===== src/rtl/change_dispenser.sv =====
// change_dispenser
//   Pays out a change amount using the fixed denomination set
//   100, 50, 20, 10, 5, 2, 1 (avail_mask bit 6 = 100 ... bit 0 = 1).
//   The largest denomination that is in stock and fits the remaining
//   amount is picked each round. Each note is presented on disp_* until
//   it is acknowledged.
//
// Ports
//   clk, rst          clock, asynchronous active-high reset
//   chg_valid/ready   request handshake, chg_amount = change to return
//   avail_mask        per-denomination stock present flags
//   disp_valid/note   dispense command, held until disp_ack
//   done / err        one-cycle completion / cannot-complete pulses
//   rem_amount        remaining unpaid amount
//   note_count        notes dispensed for the current/last request (sat. 255)
module change_dispenser (
  input  logic        clk,
  input  logic        rst,
  input  logic        chg_valid,
  input  logic [15:0] chg_amount,
  output logic        chg_ready,
  input  logic [6:0]  avail_mask,
  output logic        disp_valid,
  output logic [6:0]  disp_note,
  input  logic        disp_ack,
  output logic        done,
  output logic        err,
  output logic [15:0] rem_amount,
  output logic [7:0]  note_count
);

  typedef enum logic [2:0] {IDLE, SELECT, DISPENSE, DONE, ERR} state_t;
  state_t state;

  function automatic logic [6:0] denom(input int idx);
    case (idx)
      6:       denom = 7'd100;
      5:       denom = 7'd50;
      4:       denom = 7'd20;
      3:       denom = 7'd10;
      2:       denom = 7'd5;
      1:       denom = 7'd2;
      default: denom = 7'd1;
    endcase
  endfunction

  // Largest stocked denomination not exceeding rem_amount. Because the pick
  // never exceeds rem_amount, the DISPENSE subtraction cannot underflow.
  logic       pick_ok;
  logic [6:0] pick_note;

  always_comb begin
    pick_ok   = 1'b0;
    pick_note = '0;
    for (int i = 6; i >= 0; i--) begin
      if (!pick_ok && avail_mask[i] && ({9'd0, denom(i)} <= rem_amount)) begin
        pick_ok   = 1'b1;
        pick_note = denom(i);
      end
    end
  end

  assign chg_ready = (state == IDLE);

  always_ff @(posedge clk or posedge rst) begin
    if (rst) begin
      state      <= IDLE;
      disp_valid <= 1'b0;
      disp_note  <= '0;
      done       <= 1'b0;
      err        <= 1'b0;
      rem_amount <= '0;
      note_count <= '0;
    end else begin
      // done/err are set on entry to DONE/ERR and cleared here next cycle
      done <= 1'b0;
      err  <= 1'b0;
      case (state)
        IDLE: begin
          if (chg_valid) begin
            rem_amount <= chg_amount;
            note_count <= '0;
            state      <= SELECT;
          end
        end
        SELECT: begin
          if (rem_amount == 16'd0) begin
            done  <= 1'b1;
            state <= DONE;
          end else if (pick_ok) begin
            disp_note  <= pick_note;
            disp_valid <= 1'b1;
            state      <= DISPENSE;
          end else begin
            err   <= 1'b1;
            state <= ERR;
          end
        end
        DISPENSE: begin
          if (disp_ack) begin
            rem_amount <= rem_amount - {9'd0, disp_note};
            if (note_count != 8'hFF) note_count <= note_count + 8'd1;
            // dropping valid here yields the one-cycle bubble in SELECT
            disp_valid <= 1'b0;
            state      <= SELECT;
          end
        end
        DONE:    state <= IDLE;
        ERR:     state <= IDLE;
        default: state <= IDLE;
      endcase
    end
  end

endmodule


===== config.mk =====
export PLATFORM = ihp-sg13g2
export DESIGN_NAME = change_dispenser
export DESIGN_NICKNAME = d
export VERILOG_FILES = /design/src/rtl/change_dispenser.sv
export SDC_FILE = /design/constraint.sdc
export NUM_CORES = 1
export LEC_CHECK = 0
export BUFFER_PORTS_ARGS = -buffer_cell sg13g2_buf_2
export CAP_MARGIN = 30
export CORE_AREA = 35 35 128 140
export DETAILED_ROUTE_END_ITERATION = 7
export DIE_AREA = 0 0 163 175
export PLACE_DENSITY_LB_ADDON = 0.05
export SETUP_SLACK_MARGIN = 0.15
export SLEW_MARGIN = 20
export SYNTH_ARGS = -nofsm -noshare
export SYNTH_HDL_FRONTEND = slang
export SYNTH_SLANG_ARGS = --single-unit

===== constraint.sdc =====
create_clock -name clk -period 5.45 [get_ports clk]
set_clock_uncertainty 0.2 [all_clocks]
set_input_delay 0.545 -clock clk [delete_from_list [all_inputs] [get_ports clk]]
set_output_delay 0.545 -clock clk [all_outputs]
set_load 0.01 [all_outputs]

==> results.json <==
{
  "fanout_violations": 0,
  "cpMaxStageDelayCell": "sg13g2_o21ai_1",
  "timing.critical_path.cells": "nor4_2 -> nand3_1 -> o21ai_1 -> nand4_1 -> o21ai_1 -> mux2_1",
  "max_slew.worst_pin.slew_ns": 0.4286,
  "syn-instance-count": 317,
  "drt-total-wl_um": 11760,
  "worst-endpoint-arrival_ns": 2.07,
  "detail_route.vias_per_cell": 6.533,
  "pwr-share-comb_pct": 39.9,
  "hp-start": "disp_valid",
  "dpl.cell_count": 384,
  "worst_path_largest_cell_delay_ns": 0.38,
  "synthMuxAreaShare_pct": 3.246,
  "global_route.overflow_total": 0,
  "mappedNetlistArea_um2": 4472,
  "grt_first_pass_wirelength_um": 17910,
  "number_of_nets_in_the_layout": 422,
  "drt_pass1_iterations": 5,
  "tritoncts.num_buffers": 9,
  "drive_gt1_share_pct": 17.93,
  "r2r_end": "disp_note[2]",
  "cp_num_buf_inv": 0,
  "die_extent_in_y_um": 175,
  "num_tap_cells": 0,
  "grt_use_total_pct": 5.596,
  "cell_internal_pwr_uw": 752.2,
  "worst_r2r_startpoint": "rem_amount[10]",
  "timing.fmax_ghz": 0.4626,
  "initial_cell_density_of_the_core_pct": 47.30,
  "timing.max_cap.violations": 0,
  "antennaDiodeCount": 0,
  "layout_min_cycle_time_ns": 2.162,
  "root_buffer": "sg13g2_buf_4",
  "slew_violations": 0,
  "max-slew-margin-rel_pct": 82.91,
  "1st_iter_drt_viols": 137,
  "vdd_drop_max_v": 0.001457,
  "post_cts_resize_count": 0,
  "synth_nets": 344,
  "grt_start_max_net_pins": 9,
  "worst_setup_path_start_kind": "register",
  "row_count": 27,
  "timing_worst_setup_path_type": "register to register",
  "postCtsSetupRepairBufs": 0,
  "synth_area_per_cell_um2": 14.11,
  "num_vias": 2587,
  "outcome": "complete, no violations",
  "nFillCells": 586,
  "power.clock.fraction_pct": 10.8,
  "post_synth_and_or_nand_nor_area_fraction_pct": 31.65,
  "clkLatencyLatePin_ns": 0.23,
  "worst_setup_hold_path_clk_slew_ns": 0.04,
  "drt_drc_violations_left": 0,
  "synth_seq_area_share_pct": 40.53,
  "power.sequential.fraction_pct": 49.3,
  "clock_tree.htree_level_count": 3,
  "synth_seq_cells": 37,
  "top_family_by_delay_on_critical_path": "simple AND/OR/NAND/NOR gates",
  "overall_die_width_um": 163,
  "synth-xor-area-share_pct": 2.597,
  "pwr_density_nw_per_um2": 229.0,
  "final-hold-violation-count": 0,
  "dpl.hpwl_um": 9486,
  "area.growth.synth_to_final_pct": 16.43,
  "crit_fanout": 8,
  "antenna_found_initial": 0,
  "holdCritPathClass": "register to register",
  "combined_area_of_the_multi_input_logic_cells_um2": 2400,
  "power.net_switching_uw": 440.0,
  "drtAntennaViolNets": 0,
  "data_required_time_at_the_worst_endpoint_ns": 5.36,
  "sequential_cell_area_um2": 1813,
  "layout_worst_path_cycle_share_pct": 39.66,
  "fp.dieArea_um2": 28530,
  "synth_comb_area_leader": "simple AND/OR/NAND/NOR gates",
  "r2r_setup_slack_ns": 3.29,
  "cts.path.max_buffers": 2,
  "synth-compound-area-share_pct": 16.18,
  "synth.yosys.warnings": 1,
  "cts.sink_count": 37,
  "routabilityCongestion": 0.5339,
  "setup_violations": 0,
  "port_buffers": 61,
  "r2r.worst_path.cells": 6,
  "endpoint_kind": "register",
  "path_common_cell": "sg13g2_o21ai_1",
  "final_cells": 396,
  "netSwitchingFraction_pct": 36.90,
  "cts_tree": "built",
  "fin_tns_setup_ns": 0,
  "min_to": "disp_valid",
  "min_delay_path_depth": 2,
  "first_global_vias": 2542,
  "p_leak_nw": 280.0,
  "floorplan.core_area_um2": 9455,
  "synth.lib_cells_used.distinct": 27,
  "grt_setup_unrepaired": "false",
  "cp_num_cells": 6,
  "drt-wirelength-per-cell_um": 29.70,
  "postCtsHoldBufs": 0,
  "floorplan.io_pins": 62
}
-- power groups by stage --
stage          combinational, mW  clock, mW  sequential [mW]
6_report                   0.476      0.129            0.587
3_5_place_dp               0.477          0            0.592
4_1_cts                    0.479      0.132            0.588
2_1_floorplan              0.291          0            0.583
5_1_grt                    0.532      0.142            0.600
3_3_place_gp               0.472          0            0.591
-- flip-flops by register name (all words and copies together), names as in the netlist --
signal / count
state: 3
disp_valid: 1
err: 1
done: 1
note_count: 8
rem_amount: 16
disp_note: 7
-- worst max path at each step --
stage / start / end / slack [ns]
detailed placement: rem_amount[10] / disp_note[2] / 3.31
CTS: rem_amount[10] / disp_note[2] / 3.30
floorplan: rem_amount[10] / disp_note[2] / 3.68
global placement: rem_amount[10] / disp_note[2] / 3.38
finish: rem_amount[10] / disp_note[2] / 3.29
global route: rem_amount[10] / disp_note[4] / 3.07
-- cell type report --
cell class | count | area share, %
clock buffer | 9 | 2.509
clock inverter | 3 | 0.3136
inverter | 26 | 2.718
multi-input combinational | 239 | 46.10
sequential | 37 | 34.81
timing repair buffer | 82 | 13.55
-- synth_stat cells --
| library cell | number | area [µm²] |
|---|---|---|
| sg13g2_inv_1 | 26 | 141.5 |
| sg13g2_nand4_1 | 5 | 54.43 |
| sg13g2_mux2_1 | 8 | 145.2 |
| sg13g2_nor4_1 | 13 | 141.5 |
| sg13g2_or2_1 | 5 | 45.36 |
| sg13g2_and2_1 | 7 | 63.50 |
| sg13g2_nand3_1 | 13 | 117.9 |
| sg13g2_a22oi_1 | 13 | 141.0 |
| sg13g2_and3_1 | 5 | 63.50 |
| sg13g2_buf_2 | 1 | 9.072 |
| sg13g2_a21oi_1 | 12 | 108.9 |
| sg13g2_nor2_1 | 35 | 254.0 |
| sg13g2_o21ai_1 | 24 | 217.7 |
| sg13g2_nand3b_1 | 1 | 12.70 |
| sg13g2_buf_4 | 1 | 14.52 |
| sg13g2_nor4_2 | 1 | 21.77 |
| sg13g2_xnor2_1 | 8 | 116.1 |
| sg13g2_nor2b_1 | 8 | 72.58 |
| sg13g2_a221oi_1 | 8 | 116.1 |
| sg13g2_nand2b_1 | 7 | 63.50 |
| sg13g2_dfrbpq_1 | 37 | 1813 |
| sg13g2_a21o_1 | 11 | 139.7 |
| sg13g2_buf_1 | 13 | 94.35 |
| sg13g2_nand2_1 | 22 | 159.7 |
| sg13g2_or3_1 | 2 | 25.40 |
| sg13g2_and4_1 | 7 | 101.6 |
| sg13g2_nor3_1 | 24 | 217.7 |
-- logic make-up after synthesis --
kind of cell,Yosys count
xor+xnor,8
buf+inv,41
mux,8
flops,37
compound gates,68
simple gates,155
-- worst min-delay path, cell delays in order (launching register included) --
cell	delay (ns)
sg13g2_dfrbpq_1	0.19
sg13g2_o21ai_1	0.04
sg13g2_nand2_1	0.05
-- layout by cell type (no fill, tap or decap), drive strengths merged --
| cell type | synthesis | layout |
|---|---|---|
| a21o | 11 | 11 |
| a21oi | 12 | 12 |
| a221oi | 8 | 8 |
| a22oi | 13 | 13 |
| and2 | 7 | 7 |
| and3 | 5 | 5 |
| and4 | 7 | 7 |
| buf | 15 | 91 |
| dfrbpq | 37 | 37 |
| inv | 26 | 29 |
| mux2 | 8 | 8 |
| nand2 | 22 | 22 |
| nand2b | 7 | 7 |
| nand3 | 13 | 13 |
| nand3b | 1 | 1 |
| nand4 | 5 | 5 |
| nor2 | 35 | 35 |
| nor2b | 8 | 8 |
| nor3 | 24 | 24 |
| nor4 | 14 | 14 |
| o21ai | 24 | 24 |
| or2 | 5 | 5 |
| or3 | 2 | 2 |
| xnor2 | 8 | 8 |
-- through the flow --
step	worst slack, ns	instance area (µm²)	total power, mW	utilization [%]	hold slack (ns)
finish	3.288	5207	1.192	55.08	0.1115
floorplan	3.680	4473	0.8740	-	0.09781
global route	3.070	5207	1.273	55.08	0.1317
detailed placement	3.311	5060	1.069	53.52	0.1005
global placement	3.381	5060	1.063	53.52	0.09530
CTS	3.302	5207	1.199	55.08	0.1102
-- routing by layer --
layer   up-vias  wire length, µm  global-route usage, %
Metal5        -                0                      0
Metal4        0              648                      0
Metal3       85             5350                  9.244
Metal2     1185             5763                  13.54
Metal1     1317                -                      -
Note: power is estimated with default switching activity, not from simulation.
